## config.mk

```make
export PLATFORM = asap7
export DESIGN_NAME = serial_w_driver
export DESIGN_NICKNAME = d
export VERILOG_FILES = /design/src/rtl/serial_w_driver_pkg.sv /design/src/rtl/serial_w_driver_tick_div.sv /design/src/rtl/serial_w_driver.sv
export SDC_FILE = /design/constraint.sdc
export NUM_CORES = 1
export LEC_CHECK = 0
export ABC_AREA = 1
export BUFFER_PORTS_ARGS = -buffer_cell BUFx2_ASAP7_75t_R
export CAP_MARGIN = 20
export CORE_ASPECT_RATIO = 0.7
export CORE_MARGIN = 1
export CORE_UTILIZATION = 45
export CORNER = WC
export DETAILED_ROUTE_END_ITERATION = 10
export MAX_ROUTING_LAYER = M5
export PLACE_DENSITY = 0.68
export SYNTH_ARGS = -nofsm -noshare
export SYNTH_HDL_FRONTEND = slang
export SYNTH_SLANG_ARGS = --single-unit
export TNS_END_PERCENT = 1
```

## constraint.sdc

```tcl
# times in ps, capacitances in fF
create_clock -name Clock -period 815 [get_ports Clock]
set_input_delay 163 -clock Clock [delete_from_list [all_inputs] [get_ports Clock]]
set_output_delay 163 -clock Clock [all_outputs]
set_load 5 [all_outputs]
```

## src/rtl/serial_w_driver_pkg.sv

```systemverilog
// serial_w_driver_pkg
//   Shared constants for the serial w-line driver and its bit-rate divider:
//   FSM state encodings, the idle level of w, and a constant clog2 helper.
//   No ports (package).
package serial_w_driver_pkg;

  localparam logic [1:0] ST_IDLE  = 2'b00;
  localparam logic [1:0] ST_SHIFT = 2'b01;
  localparam logic [1:0] ST_DONE  = 2'b10;

  // Level held on w between patterns so the downstream detector settles.
  localparam logic W_IDLE = 1'b0;

  // Ceiling log2, usable in constant expressions (clog2(1) == 0).
  function automatic int clog2(input int value);
    int r;
    int v;
    r = 0;
    v = value - 1;
    while (v > 0) begin
      r = r + 1;
      v = v >> 1;
    end
    return r;
  endfunction

endpackage

```

## src/rtl/serial_w_driver_tick_div.sv

```systemverilog
// bit_tick_div
//   Bit-rate divider: counts enabled cycles modulo BIT_DIV and flags the
//   terminal count. Reusable by any later bit-rate stage.
// Ports:
//   Clock  - system clock, rising edge
//   Resetn - asynchronous active-low reset
//   clr    - synchronous clear of the count (wins over en)
//   en     - advance the count this cycle
//   tick   - high when en is set and the count is at BIT_DIV-1
module bit_tick_div
  import serial_w_driver_pkg::*;
#(
  parameter int BIT_DIV = 1
) (
  input  logic Clock,
  input  logic Resetn,
  input  logic clr,
  input  logic en,
  output logic tick
);

  localparam int            CW   = (BIT_DIV > 1) ? clog2(BIT_DIV) : 1;
  localparam logic [CW-1:0] TERM = CW'(BIT_DIV - 1);

  logic [CW-1:0] cnt_q;
  logic [CW-1:0] cnt_d;
  logic          term_s;

  // With BIT_DIV=1 TERM is zero and the count never leaves zero, so tick == en.
  assign term_s = (cnt_q == TERM);
  assign tick   = en & term_s;

  // Next count: clear, wrap at terminal, or advance while enabled.
  always_comb begin
    cnt_d = cnt_q;
    if (clr) begin
      cnt_d = '0;
    end else if (en) begin
      if (term_s) begin
        cnt_d = '0;
      end else begin
        cnt_d = cnt_q + CW'(1);
      end
    end else begin
      cnt_d = cnt_q;
    end
  end

  // Count register.
  always_ff @(posedge Clock or negedge Resetn) begin
    if (!Resetn) begin
      cnt_q <= '0;
    end else begin
      cnt_q <= cnt_d;
    end
  end

endmodule

```

## src/rtl/serial_w_driver.sv

```systemverilog
// serial_w_driver
//   Loads a parallel pattern word and serialises it MSB-first onto w, each
//   bit held BIT_DIV clocks, with a busy/done handshake. w idles low.
//   Optional feature macro SERIAL_W_PARITY_EN: appends one even-parity bit
//   (XOR of the captured word) after the data bits.
// Ports:
//   Clock  - system clock, rising edge
//   Resetn - asynchronous active-low reset
//   start  - launch request, honoured only in IDLE without abort
//   abort  - synchronous cancel of an in-progress pattern
//   data   - pattern word, captured on an accepted start
//   w      - serial bit to the downstream detector (registered)
//   busy   - high while bits are being driven (registered)
//   done   - one-cycle pulse after the last bit (registered)
//   st     - current state encoding for debug
module serial_w_driver
  import serial_w_driver_pkg::*;
#(
  parameter int WIDTH   = 8,
  parameter int BIT_DIV = 1
) (
  input  logic             Clock,
  input  logic             Resetn,
  input  logic             start,
  input  logic             abort,
  input  logic [WIDTH-1:0] data,
  output logic             w,
  output logic             busy,
  output logic             done,
  output logic [1:0]       st
);

`ifdef SERIAL_W_PARITY_EN
  localparam int NBITS = WIDTH + 1;
`else
  localparam int NBITS = WIDTH;
`endif
  localparam int             BCW  = clog2(WIDTH + 1);
  localparam logic [BCW-1:0] LAST = BCW'(NBITS - 1);

  logic [1:0]       state_q, state_d;
  logic [NBITS-1:0] shreg_q, shreg_d;
  logic [BCW-1:0]   bit_cnt_q, bit_cnt_d;
  logic             w_q, w_d;
  logic             busy_q, busy_d;
  logic             done_q, done_d;
  logic [NBITS-1:0] load_s;
  logic             div_en_s;
  logic             div_clr_s;
  logic             tick_s;

`ifdef SERIAL_W_PARITY_EN
  assign load_s = {data, ^data};
`else
  assign load_s = data;
`endif

  // Divider runs only in SHIFT; any other state or an abort restarts it.
  assign div_en_s  = (state_q == ST_SHIFT);
  assign div_clr_s = (state_q != ST_SHIFT) | abort;

  bit_tick_div #(
    .BIT_DIV (BIT_DIV)
  ) u_tick (
    .Clock  (Clock),
    .Resetn (Resetn),
    .clr    (div_clr_s),
    .en     (div_en_s),
    .tick   (tick_s)
  );

  // FSM next state, shift register and bit counter.
  always_comb begin
    state_d   = state_q;
    shreg_d   = shreg_q;
    bit_cnt_d = bit_cnt_q;
    case (state_q)
      ST_IDLE: begin
        if (start && !abort) begin
          state_d   = ST_SHIFT;
          shreg_d   = load_s;
          bit_cnt_d = '0;
        end else begin
          state_d = ST_IDLE;
        end
      end
      ST_SHIFT: begin
        if (abort) begin
          state_d   = ST_IDLE;
          shreg_d   = '0;
          bit_cnt_d = '0;
        end else if (tick_s) begin
          if (bit_cnt_q == LAST) begin
            state_d = ST_DONE;
          end else begin
            shreg_d   = shreg_q << 1;
            bit_cnt_d = bit_cnt_q + BCW'(1);
          end
        end else begin
          state_d = ST_SHIFT;
        end
      end
      ST_DONE: begin
        // start and abort are both ignored here; done always completes.
        state_d   = ST_IDLE;
        shreg_d   = '0;
        bit_cnt_d = '0;
      end
      default: begin
        state_d   = ST_IDLE;
        shreg_d   = '0;
        bit_cnt_d = '0;
      end
    endcase
  end

  // Outputs are decoded from the next state so they register with it,
  // putting data[MSB] on w in the same cycle SHIFT is entered.
  always_comb begin
    w_d    = W_IDLE;
    busy_d = 1'b0;
    done_d = 1'b0;
    if (state_d == ST_SHIFT) begin
      w_d    = shreg_d[NBITS-1];
      busy_d = 1'b1;
    end else if (state_d == ST_DONE) begin
      done_d = 1'b1;
    end else begin
      w_d = W_IDLE;
    end
  end

  // State, datapath and output registers.
  always_ff @(posedge Clock or negedge Resetn) begin
    if (!Resetn) begin
      state_q   <= ST_IDLE;
      shreg_q   <= '0;
      bit_cnt_q <= '0;
      w_q       <= W_IDLE;
      busy_q    <= 1'b0;
      done_q    <= 1'b0;
    end else begin
      state_q   <= state_d;
      shreg_q   <= shreg_d;
      bit_cnt_q <= bit_cnt_d;
      w_q       <= w_d;
      busy_q    <= busy_d;
      done_q    <= done_d;
    end
  end

  assign w    = w_q;
  assign busy = busy_q;
  assign done = done_q;
  assign st   = state_q;

endmodule

```

## Word level (Yosys, flattened, before mapping)

Index checks and enable logic that the tools add are counted.
Widths: inputs -> output; s select.

| storage, ports and cells | value |
|---|---|
| register bits after elaboration | 18 |
| input bits | 12 |
| output and inout bits | 5 |
| logic and storage cells | 48 |

| cells by class | value |
|---|---|
| add/sub/neg operators | 2 |
| eq/ne operators | 8 |
| muxes and demuxes | 22 |
| bitwise logic cells | 3 |
| reduce and logical (&&, ||, !) cells | 5 |

Operators with widths:

| kind | number |
|---|---|
| $mux 8 | 4 |
| $mux 4 | 4 |
| $pmux 8 s2 | 1 |
| $mux 1 | 8 |
| $pmux 4 s2 | 1 |
| $mux 2 | 3 |
| $ne 3x3->1 const B | 2 |
| $add 4x1->4 const B | 1 |
| $eq 2x1->1 const B | 2 |
| $eq 4x3->1 const B | 1 |
| $pmux 2 s2 | 1 |
| $reduce_and 3->1 | 1 |
| $eq 2x2->1 const B | 1 |
| $logic_not 2->1 | 1 |
| $ne 2x1->1 const B | 1 |
| $ne 2x2->1 const B | 1 |
| $reduce_bool 2->1 | 1 |
| $add 1x1->1 const B | 1 |
| $and 1x1->1 | 1 |
| $logic_and 1x1->1 | 1 |
| $logic_not 1->1 | 1 |
| $not 1->1 | 1 |
| $or 1x1->1 | 1 |

## Depth between registers and ports, before layout

Gate-level depths: netlist of run 1.

| depth | value |
|---|---|
| word-level depth | 8 |
| depth in mapped cells | 6 |
| mapped depth without buffers | 6 |

## By module

A second synthesis of run 1 with hierarchy kept.

| second synthesis, totals | value |
|---|---|
| cells, all modules | 106 |
| area, all modules | 13.778 um^2 |

By module, submodules not included:

| module | times used | cells an instance | area an instance (um^2) | seq. area each (um^2) |
|---|---|---|---|---|
| serial_w_driver | 1 | 105 | 13.705 | 5.686 |
| bit_tick_div | 1 | 1 | 0.073 | 0.000 |

## Worst setup path after synthesis of run 1

No wires, ideal clock.

| timing | value |
|---|---|
| path type | flip-flop to output port |
| start point | register, netlist name done |
| end point | output port st[1] |
| data arrival time | 241.2 ps |
| data required time | 652.0 ps |
| slack | 410.8 ps |
| cell stages (with the launch flop) | 3 |
| buffers on the path | 1 |
| path through | DFFASRHQNx1 INVx1 BUFx2 |

RTL lines:

| item | RTL line | text |
|---|---|---|
| to (decl) | serial_w_driver.sv:30 | `output logic [1:0] st` |

==> results of run 1 <==
[worst max path at each step]
stage,slack [ps],cells after the start,to
4_1_cts,375,2,done
5_1_grt,366,2,done
3_3_place_gp,393,7,shreg_q[2]
2_1_floorplan,411,2,st[1]
3_5_place_dp,388,6,bit_cnt_q[3]
6_report,377,2,busy
[routing by layer]
layer | GRT usage | wire (um)
M3 | 0.0873 | 84
M2 | 0.120 | 88
M6 | - | 0
M4 | 0.0275 | 11
M5 | 0.0149 | 6
M7 | - | 0
[where the power goes]
part	internal, mW	switching [mW]	leakage, nW	total [mW]
clock	0.00616	0.00516	6.13	0.0113
sequential	0.0133	0.00117	28.3	0.0145
combinational	0.00392	0.00718	98.9	0.0112
total	0.0234	0.0135	133	0.0371
[stage by stage]
step	cell area, sq um	setup WS [ps]
floorplan	13.2	411
global placement	15.1	393
detailed placement	15.1	388
CTS	15.5	375
global route	15.5	366
finish	15.5	377
[synthesized netlist by cell type]
cell,n,share of area
AND2x2,2,0.014
AO21x1,5,0.035
AOI21x1,7,0.065
BUFx2,2,0.012
DFFASRHQNx1,14,0.42
INVx1,20,0.069
INVx2,3,0.014
INVx3,1,0.0058
NAND2x1,19,0.13
NAND2x2,2,0.023
NAND3x1,1,0.013
NAND3x2,1,0.023
NOR2x1,9,0.063
NOR3x1,6,0.076
OAI21x1,2,0.019
TIEHIx1,1,0.0035
XNOR2x2,1,0.013
[kinds of logic (layout without fill, tap and decap cells)]
kind of cell    after synthesis  count (layout)  share of synthesized area
flops                        14              14                      0.421
buf+inv                      26              44                      0.101
xor+xnor                      1               1                     0.0127
other cells                   1              14                    0.00347
compound gates               14              14                      0.118
simple gates                 40              40                      0.344
[worst reg2reg max path, delay by kind of cell, from the launching register on]
kind / cells / stage delay, ps
buffers and inverters: 1 / 23
and+or+nand+nor: 4 / 149
AOI/OAI and AO/OA: 1 / 61
DFF: 1 / 130
[cell type report]
class	count	area, sq um
fillers	131	11.5
multi-input cells	55	5.98
flip-flops and latches	14	5.31
repair buffers	16	1.17
inverters	24	1.12
well taps	32	0.933
tie cells	14	0.612
clock buffers	4	0.394
[registers in the layout (all words and copies together), names as in the netlist]
name       cells
st             1
w              1
shreg_q        7
done           1
bit_cnt_q      4
[cell usage in the layout (no fill, tap or decap)]
cell type	n
AO21x1	5
OAI21x1	2
NOR2x1	9
AOI21x1	7
INVx1	20
DFFASRHQNx1	14
NAND2x2	2
BUFx2	19
TIEHIx1	14
AND2x2	2
NOR3x1	6
NAND3x1	1
NAND3x2	1
INVx2	3
XNOR2x2	1
NAND2x1	19
BUFx8	1
INVx3	1
==> results.md, run 1 <==
* Clock transition at path regs at 41 ps
* Reg2reg end: shreg_q[1]
* Max Buffers Root-to-Sink at 2
* Fin nets at 140
* RSZ-0062 raised after global routing: no
* Die area at 53.5 sq um
* Post-detailed-route via-to-cell ratio at roughly 5
* Worst Hold Class: flop to flop
* IO Pins at 17
* Slowest CP cell: DFFASRHQNx1
* Routed len/inst at 1.19 um
* Worst-margin pin slew at between 150 and 200 ps
* Chip height at around 6.4 um
* H-tree Lvls at 1
* Final hold slack at 91.2 ps
* Worst Hold End: bit_cnt_q[3]
* Leak pwr at 133 nW
* Delay-heaviest family, CP: flip-flops
* Post_cts resized at 0
* Site Rows at 16
* Clock net sink count at 14
* Worst EP arrival at 275 ps
* Post-Syn Instances at 96
* First-pass GRT wire length at 338 um
* Inserted Diodes at 0
* Reg2reg setup slack at roughly 450 ps
* Setup violations, final at 0
* Outcome: finished, final reports clean
* Synth Cell Area at around 13 sq um
* Yosys warning count at 1
* MaxCap Viol Count at 0
* Setup Fix Bufs, Post-CTS at 0
* CP startpoint: st[0]
* IO buf count at 16
* Critical path startpoint category: flop
* Achievable clock frequency at 2280 MHz
* GR Overflow Total at 0
* Critical path cell sequence: INVx3 -> BUFx2
* DRC errors left at 0
* Period utilization at 0.538
* Worst vdd ir at 835 uV
* WL final at 190 um
* Finished Layout Cells at 159
* Pre-antenna DRT Iters at 2
* Clk_skew at 5.50 ps
* Avg Inst Size Synth at between 0.1 and 0.15 sq um
* Setup tns final at 0 ps
* Antenna viol nets, final at 0
* Register bit count reported by yosys at 14
* Die X-Extent at ~8.3 um
* Synth-to-layout area growth at 23.1%
* Slowest stage delay, CP at between 100 and 150 ps
* # hold bufs at CTS at 0
* Detailed Place HPWL at roughly 150 um
* Skew-Pair Late Insertion Delay at 63 ps
* CP Class: flop to output pin
* Fin util at 0.573
* Largest net degree at the start of global routing at 15
* Vias at about 780
* Relative slew slack at 0.528
* Setup crit end kind: output pin
* Final Hold Viols at 0
* Yosys cell types at 17
* Root buffer cell: BUFx2
* Critical path fanouts, max at 3
* CTS tree: built
* Total power at 37.1 uW
* Hold_sp: bit_cnt_q[3]
* GRT Util Overall at 0.0658
* Starting Density at 0.466
* Post-route minimum period at between 400 and 500 ps
* GPL Wtd Cong at 0.518
* PD cells at 2390 nW/um^2
* Vias in the first global route at 789
* Sequential share of the synthesized area at 0.421
* CP Data Required Time at roughly 650 ps
* Worst Reg-to-Reg Cells at 6
* Initial detailed-routing violation count at 13
* Total CTS buffers at 3
* Buf/Inv on CP at 2
* Hold-critical path depth at 1
* R2r startpoint: done
* Max-slew violations at 0
* Dpl cells at ~160
* Area of the core at 27.1 sq um
* Share of layout cells above drive strength 1 at 0.236
No activity file was read; power rests on OpenSTA's default activity.
==> run 2, diff against run 1 <==
--- a/config.mk
+++ b/config.mk
@@ -5,7 +5,7 @@
 export SDC_FILE = /design/constraint.sdc
 export NUM_CORES = 1
 export LEC_CHECK = 0
-export ABC_AREA = 1
+export ABC_AREA = 0
 export BUFFER_PORTS_ARGS = -buffer_cell BUFx2_ASAP7_75t_R
 export CAP_MARGIN = 20
 export CORE_ASPECT_RATIO = 0.7
==> constraint.sdc (replaced) <==
# times in ps, capacitances in fF
create_clock -name Clock -period 410 [get_ports Clock]
set_input_delay 82 -clock Clock [delete_from_list [all_inputs] [get_ports Clock]]
set_output_delay 82 -clock Clock [all_outputs]
set_load 5 [all_outputs]
==> run 2 against run 1 <==
Global-route usage up 0.55 points; final cell count down 14%; sequential power up 130%; non-clock buffer count up 3; critical path depth unchanged; sequential share of layout area up 4.6 points; register-to-register slack worse by 390 ps.
==> results.md, run 2 <==
* Detailed Place HPWL at 154 um
* Synth-to-layout area growth at 20.3%
* Reg2reg setup slack at roughly 53 ps
* Vias in the first global route at approximately 740
* Internal at 45.2 uW
* Total CTS buffers at 3
* Site Rows at 15
* Vias at 804
* Die X-Extent at 8.01 um
* Fin nets at 121
* Initial detailed-routing violation count at 33
* Total power at approximately 70 uW
* CP Class: flop to output pin
* DRC errors left at 0
* Flop pwr share at 0.473
* First-pass GRT wire length at roughly 330 um
* Commonest cells after routing, fill and taps aside: BUFx2 (22), DFFASRHQNx1 (14), TIEHIx1 (14), INVx1 (12), AO21x1 (12)
* Largest net degree at the start of global routing at 15
* Routed len/inst at approximately 1.4 um
* R2r startpoint: done
* Relative slew slack at 0.684
* Critical path startpoint category: flop
* Period utilization at 0.874
* Setup Fix Bufs, Post-CTS at 0
* Share of layout cells above drive strength 1 at 0.318
* Largest register FFs at 7
* M3 WL post-DR at approximately 84 um
* PD cells at 5110 nW/um^2
* IO buf count at 16
* IO Pins at 17
* MaxCap Viol Count at 0
* Worst EP arrival at 277 ps
* Clock transition at path regs at 38 ps
* Max Buffers Root-to-Sink at 2
* Dominant cells by area after synthesis: DFFASRHQNx1 (47%), AO21x1 (9.2%), AOI21x1 (9.2%), OA22x2 (7.7%), INVx1 (4.6%)
* WL M2 at 87 um
* Chip height at between 6 and 7 um
* Clock net sink count at 14
* Slowest stage delay, CP at 125 ps
* Worst Hold Class: primary input to asynchronous set/reset pin
* Final Hold Viols at 0
* Top-count cell post-synth: DFFASRHQNx1
* Achievable clock frequency at 2790 MHz
* H-tree Lvls at 1
* Die area at 49.7 sq um
* Post-synth top area cell: DFFASRHQNx1
* Post-Syn Instances at 80
* Yosys warning count at 1
* Post-detailed-route via-to-cell ratio at 5.87
* Worst vdd ir at 955 uV
* Multi-input logic area at between 4 and 5 sq um
* Sequential cell area at 5.31 sq um
* Setup violations, final at 0
* GPL Wtd Cong at a little over 0.5
* Root buffer cell: BUFx2
* Final WS setup at 51.5 ps
* Inserted Diodes at 0
* RSZ-0062 raised after global routing: no
* Critical path cell sequence: INVx1 -> BUFx2
* Area of the core at 24.1 sq um
* Largest regs: shreg_q (7), bit_cnt_q (4)
* Most common cell after layout, fill and taps aside: BUFx2
* WL final at approximately 200 um
* M4 wire len at 20 um
* Main flop type after synthesis: DFFASRHQNx1
* Comb pwr share at 0.304
* Critical path fanouts, max at 5
* Setup tns final at 0 ps
* Slowest CP cell: DFFASRHQNx1
* Post_cts resized at 0
* Reg2reg end: shreg_q[3]
* Async S/R FF share, synth at 1.00
* Finished Layout Cells at 137
* CP Data Required Time at 328 ps
* Pre-CTS setup slack at 59.0 ps
* Reg with most FFs: shreg_q
* Worst-margin pin slew at just over 100 ps
* Synth Cell Area at 11.4 sq um
* # fillers at about 160
* Setup crit end kind: output pin
* CTS tree: built
* Worst Reg-to-Reg Cells at 5
* Pre-antenna DRT Iters at 2
* Leak pwr at 118 nW
* Avg Inst Size Synth at roughly 0.14 sq um
* Starting Density at 0.473
* Delay-heaviest family, CP: flip-flops
* Sw Ratio at 0.351
* Synth top area share at 0.467
* GRT Util Overall at 0.0713
* Skew-Pair Late Insertion Delay at 62 ps
* Outcome: finished, final reports clean
* # hold bufs at CTS at 0
* Yosys cell types at 23
* Fin util at 0.568
* Post-route minimum period at 359 ps
* Clk_skew at 4.86 ps
* Sequential share of the synthesized area at 0.467
* Buf/Inv on CP at 2
* Sw Pwr at 24.5 uW
* Antenna viol nets, final at 0
* Dpl cells at 134
* Top post-synthesis cells by count: DFFASRHQNx1 (14), AO21x1 (12), INVx1 (12), AOI21x1 (9), OA22x2 (6)
* GR Overflow Total at 0
* Max-slew violations at 0
* Clock Power Share at 0.223
* Register bit count reported by yosys at 14
==> run 2: how the worst max path moves through the flow <==
stage	end	depth (start not counted)	from	slack (ps)
4_1_cts	st[0]	2	st[0]	52
6_report	busy	2	st[0]	51
3_5_place_dp	shreg_q[3]	5	done	59
5_1_grt	busy	2	st[0]	40
3_3_place_gp	shreg_q[3]	5	done	62
2_1_floorplan	bit_cnt_q[3]	5	done	68
==> run 2: area by class of cell <==
type	instances	share of cell area
Inverter	13	0.0448
Tap cell	30	0.0640
Clock buffer	3	0.0160
Multi-Input combinational cell	44	0.341
Timing Repair Buffer	19	0.101
Sequential cell	14	0.388
Tie cell	14	0.0448
==> run 2: worst register-to-register path: stages (launching register included) <==
cell	delay, ps
DFFASRHQNx1	120
INVx4	20
OR3x1	66
BUFx2	61
AOI21x1	25
OA22x2	36
==> run 2: kinds of logic after synthesis <==
logic type,Yosys count,synth area share
AO/OA/AOI/OAI,32,0.310
AND/OR/NAND/NOR,12,0.100
other,1,0.00385
buffers and inverters,21,0.119
flip-flops,14,0.467
==> run 2: through the flow <==
step | hold WS [ps] | cell area, sq um
floorplan | 53.8 | 11.9
global placement | 88.1 | 13.5
detailed placement | 87.5 | 13.5
CTS | 22.0 | 13.7
global route | 21.4 | 13.7
finish | 20.4 | 13.7
==> run 2: power groups by stage <==
stage,clock (mW),sequential [mW],combinational (mW)
final,0.0156,0.0330,0.0212
after global routing,0.0167,0.0333,0.0225
after CTS,0.0158,0.0330,0.0213
after detailed placement,0,0.0337,0.0213
after global placement,0,0.0336,0.0211
after floorplan,0,0.0336,0.0170
==> run 2: metal layers <==
metal / share of wire / vias to the layer above / track usage
M7: 0 / - / -
M6: 0 / 0 / -
M5: 0.020 / 0 / 0.0153
M4: 0.10 / 8 / 0.0270
M3: 0.43 / 45 / 0.0931
M2: 0.44 / 441 / 0.132
M1: - / 310 / -
==> run 3, diff against run 2 <==
--- a/config.mk
+++ b/config.mk
@@ -13,7 +13,6 @@
 export CORE_UTILIZATION = 45
 export CORNER = WC
 export DETAILED_ROUTE_END_ITERATION = 10
-export MAX_ROUTING_LAYER = M5
 export PLACE_DENSITY = 0.68
 export SYNTH_ARGS = -nofsm -noshare
 export SYNTH_HDL_FRONTEND = slang
==> constraint.sdc (replaced) <==
# times in ps, capacitances in fF
create_clock -name Clock -period 410 [get_ports Clock]
set_input_delay 82 -clock Clock [delete_from_list [all_inputs] [get_ports Clock]]
set_output_delay 82 -clock Clock [all_outputs]
set_load 1 [all_outputs]
==> run 3 against run 2 <==
Clock power about the same; sequential power about the same; via count is 0.62% higher.
==> results.md, run 3 (synthesis results as in run 2) <==
* Setup Fix Bufs, Post-CTS at 0
* CP Data Required Time at 445 ps
* Synth-to-layout area growth at 20.3%
* Worst Reg-to-Reg Cells at 5
* Outcome: finished, final reports clean
* Critical path cell sequence: INVx4 -> OR3x1 -> BUFx2 -> AOI21x1 -> OA22x2
* Slowest stage delay, CP at 120 ps
* Critical path fanouts, max at 6
* Setup violations, final at 0
* GR Overflow Total at 0
* Period utilization at 0.870
* Pre-antenna DRT Iters at 2
* Largest regs: shreg_q (7), bit_cnt_q (4)
* Die X-Extent at 8.01 um
* Share of layout cells above drive strength 1 at 0.318
* # fillers at about 150
* Skew-Pair Late Insertion Delay at between 60 and 70 ps
* Critical path startpoint category: flop
* Leak pwr at 118 nW
* Reg with most FFs: shreg_q
* RSZ-0062 raised after global routing: no
* First-pass GRT wire length at ~330 um
* Vias in the first global route at 733
* IO Pins at 17
* Total power at between 60 and 70 uW
* Slowest CP cell: DFFASRHQNx1
* CP startpoint: done
* Reg2reg end: shreg_q[3]
* Non-Filler Cell Area, Final at approximately 14 sq um
* IO buf count at 16
* Die area at approximately 50 sq um
* Commonest cells after routing, fill and taps aside: BUFx2 (22), DFFASRHQNx1 (14), TIEHIx1 (14), INVx1 (12), AO21x1 (12)
* Total CTS buffers at 3
* Fin nets at 121
* Most common cell after layout, fill and taps aside: BUFx2
* Detailed Place HPWL at ~150 um
* CTS tree: built
* GRT Util Overall at 0.0542
* Worst EP arrival at 391 ps
* R2r startpoint: done
* MaxCap Viol Count at 0
* Setup crit end kind: flop
* Critical Path End: shreg_q[3]
* Post-placement cell area at 13.5 sq um
* Site Rows at 15
* Vias at just over 800
* Initial detailed-routing violation count at 20
* Worst vdd ir at 891 uV
* Chip height at 6.21 um
* Relative slew slack at 0.658
* Post-detailed-route via-to-cell ratio at roughly 5.9
* # hold bufs at CTS at 0
* Worst-margin pin slew at 109 ps
* Area of the core at 24.1 sq um
* Starting Density at 0.473
* Reg2reg setup slack at ~53 ps
* PD cells at 5010 nW/um^2
* Root buffer cell: BUFx2
* Antenna viol nets, final at 0
* Setup tns final at 0 ps
* Clock transition at path regs at 37 ps
* CP Class: flop to flop
* Achievable clock frequency at 2800 MHz
* H-tree Lvls at 1
* DRC errors left at 0
* Final WS setup at ~53 ps
* Max Buffers Root-to-Sink at 2
* Final hold slack at 22.8 ps
* WL final at 196 um
* Post-route minimum period at about 360 ps
* Clock net sink count at 14
* GPL Wtd Cong at 0.475
* Pre-CTS setup slack at ~59 ps
* Max-slew violations at 0
* Worst Hold Class: primary input to asynchronous set/reset pin
* Largest net degree at the start of global routing at 15
* Post_cts resized at 0
* Final Hold Viols at 0
* Routed len/inst at 1.43 um
* Inserted Diodes at 0
* Largest register FFs at 7
* Clk_skew at 4.77 ps
[run 3: worst min-delay path by stage]
stage | startpoint | to | slack (ps)
after floorplan | Resetn | bit_cnt_q[0] | 54
after global placement | shreg_q[0] | shreg_q[0] | 88
after detailed placement | shreg_q[0] | shreg_q[0] | 89
after CTS | Resetn | bit_cnt_q[1] | 23
after global routing | Resetn | bit_cnt_q[1] | 22
final | Resetn | bit_cnt_q[1] | 23
[run 3: critical path: cells and delay by family, from the launching register on]
kind	cells	cell delay [ps]
AOI/OAI and AO/OA	2	62
buffers and inverters	2	81
DFF	1	120
and+or+nand+nor	1	66
[run 3: routing by layer]
layer	wire [um]	up-vias	GRT usage
M5	5	0	0.0172
M6	0	0	0
M3	86	52	0.0987
M2	83	441	0.120
M4	21	6	0.0303
M1	-	310	-
M7	0	-	0
[run 3: metrics by stage]
step / util / cells
floorplan: - / 93
global placement: 0.559 / 134
detailed placement: 0.559 / 134
CTS: 0.568 / 137
global route: 0.568 / 137
finish: 0.568 / 137
[run 3: layout make-up]
type | count | area (sq um) | share of cell area
Sequential cell | 14 | 5.31 | 0.388
Multi-Input combinational cell | 44 | 4.67 | 0.341
Timing Repair Buffer | 19 | 1.39 | 0.101
Tap cell | 30 | 0.875 | 0.0640
Inverter | 13 | 0.612 | 0.0448
Tie cell | 14 | 0.612 | 0.0448
Clock buffer | 3 | 0.219 | 0.0160
[run 3: where the power goes]
| group | switching [mW] | total, mW | internal, mW |
|---|---|---|---|
| logic | 0.00996 | 0.0201 | 0.0101 |
| clock network | 0.00943 | 0.0153 | 0.00589 |
| registers | 0.00375 | 0.0330 | 0.0292 |
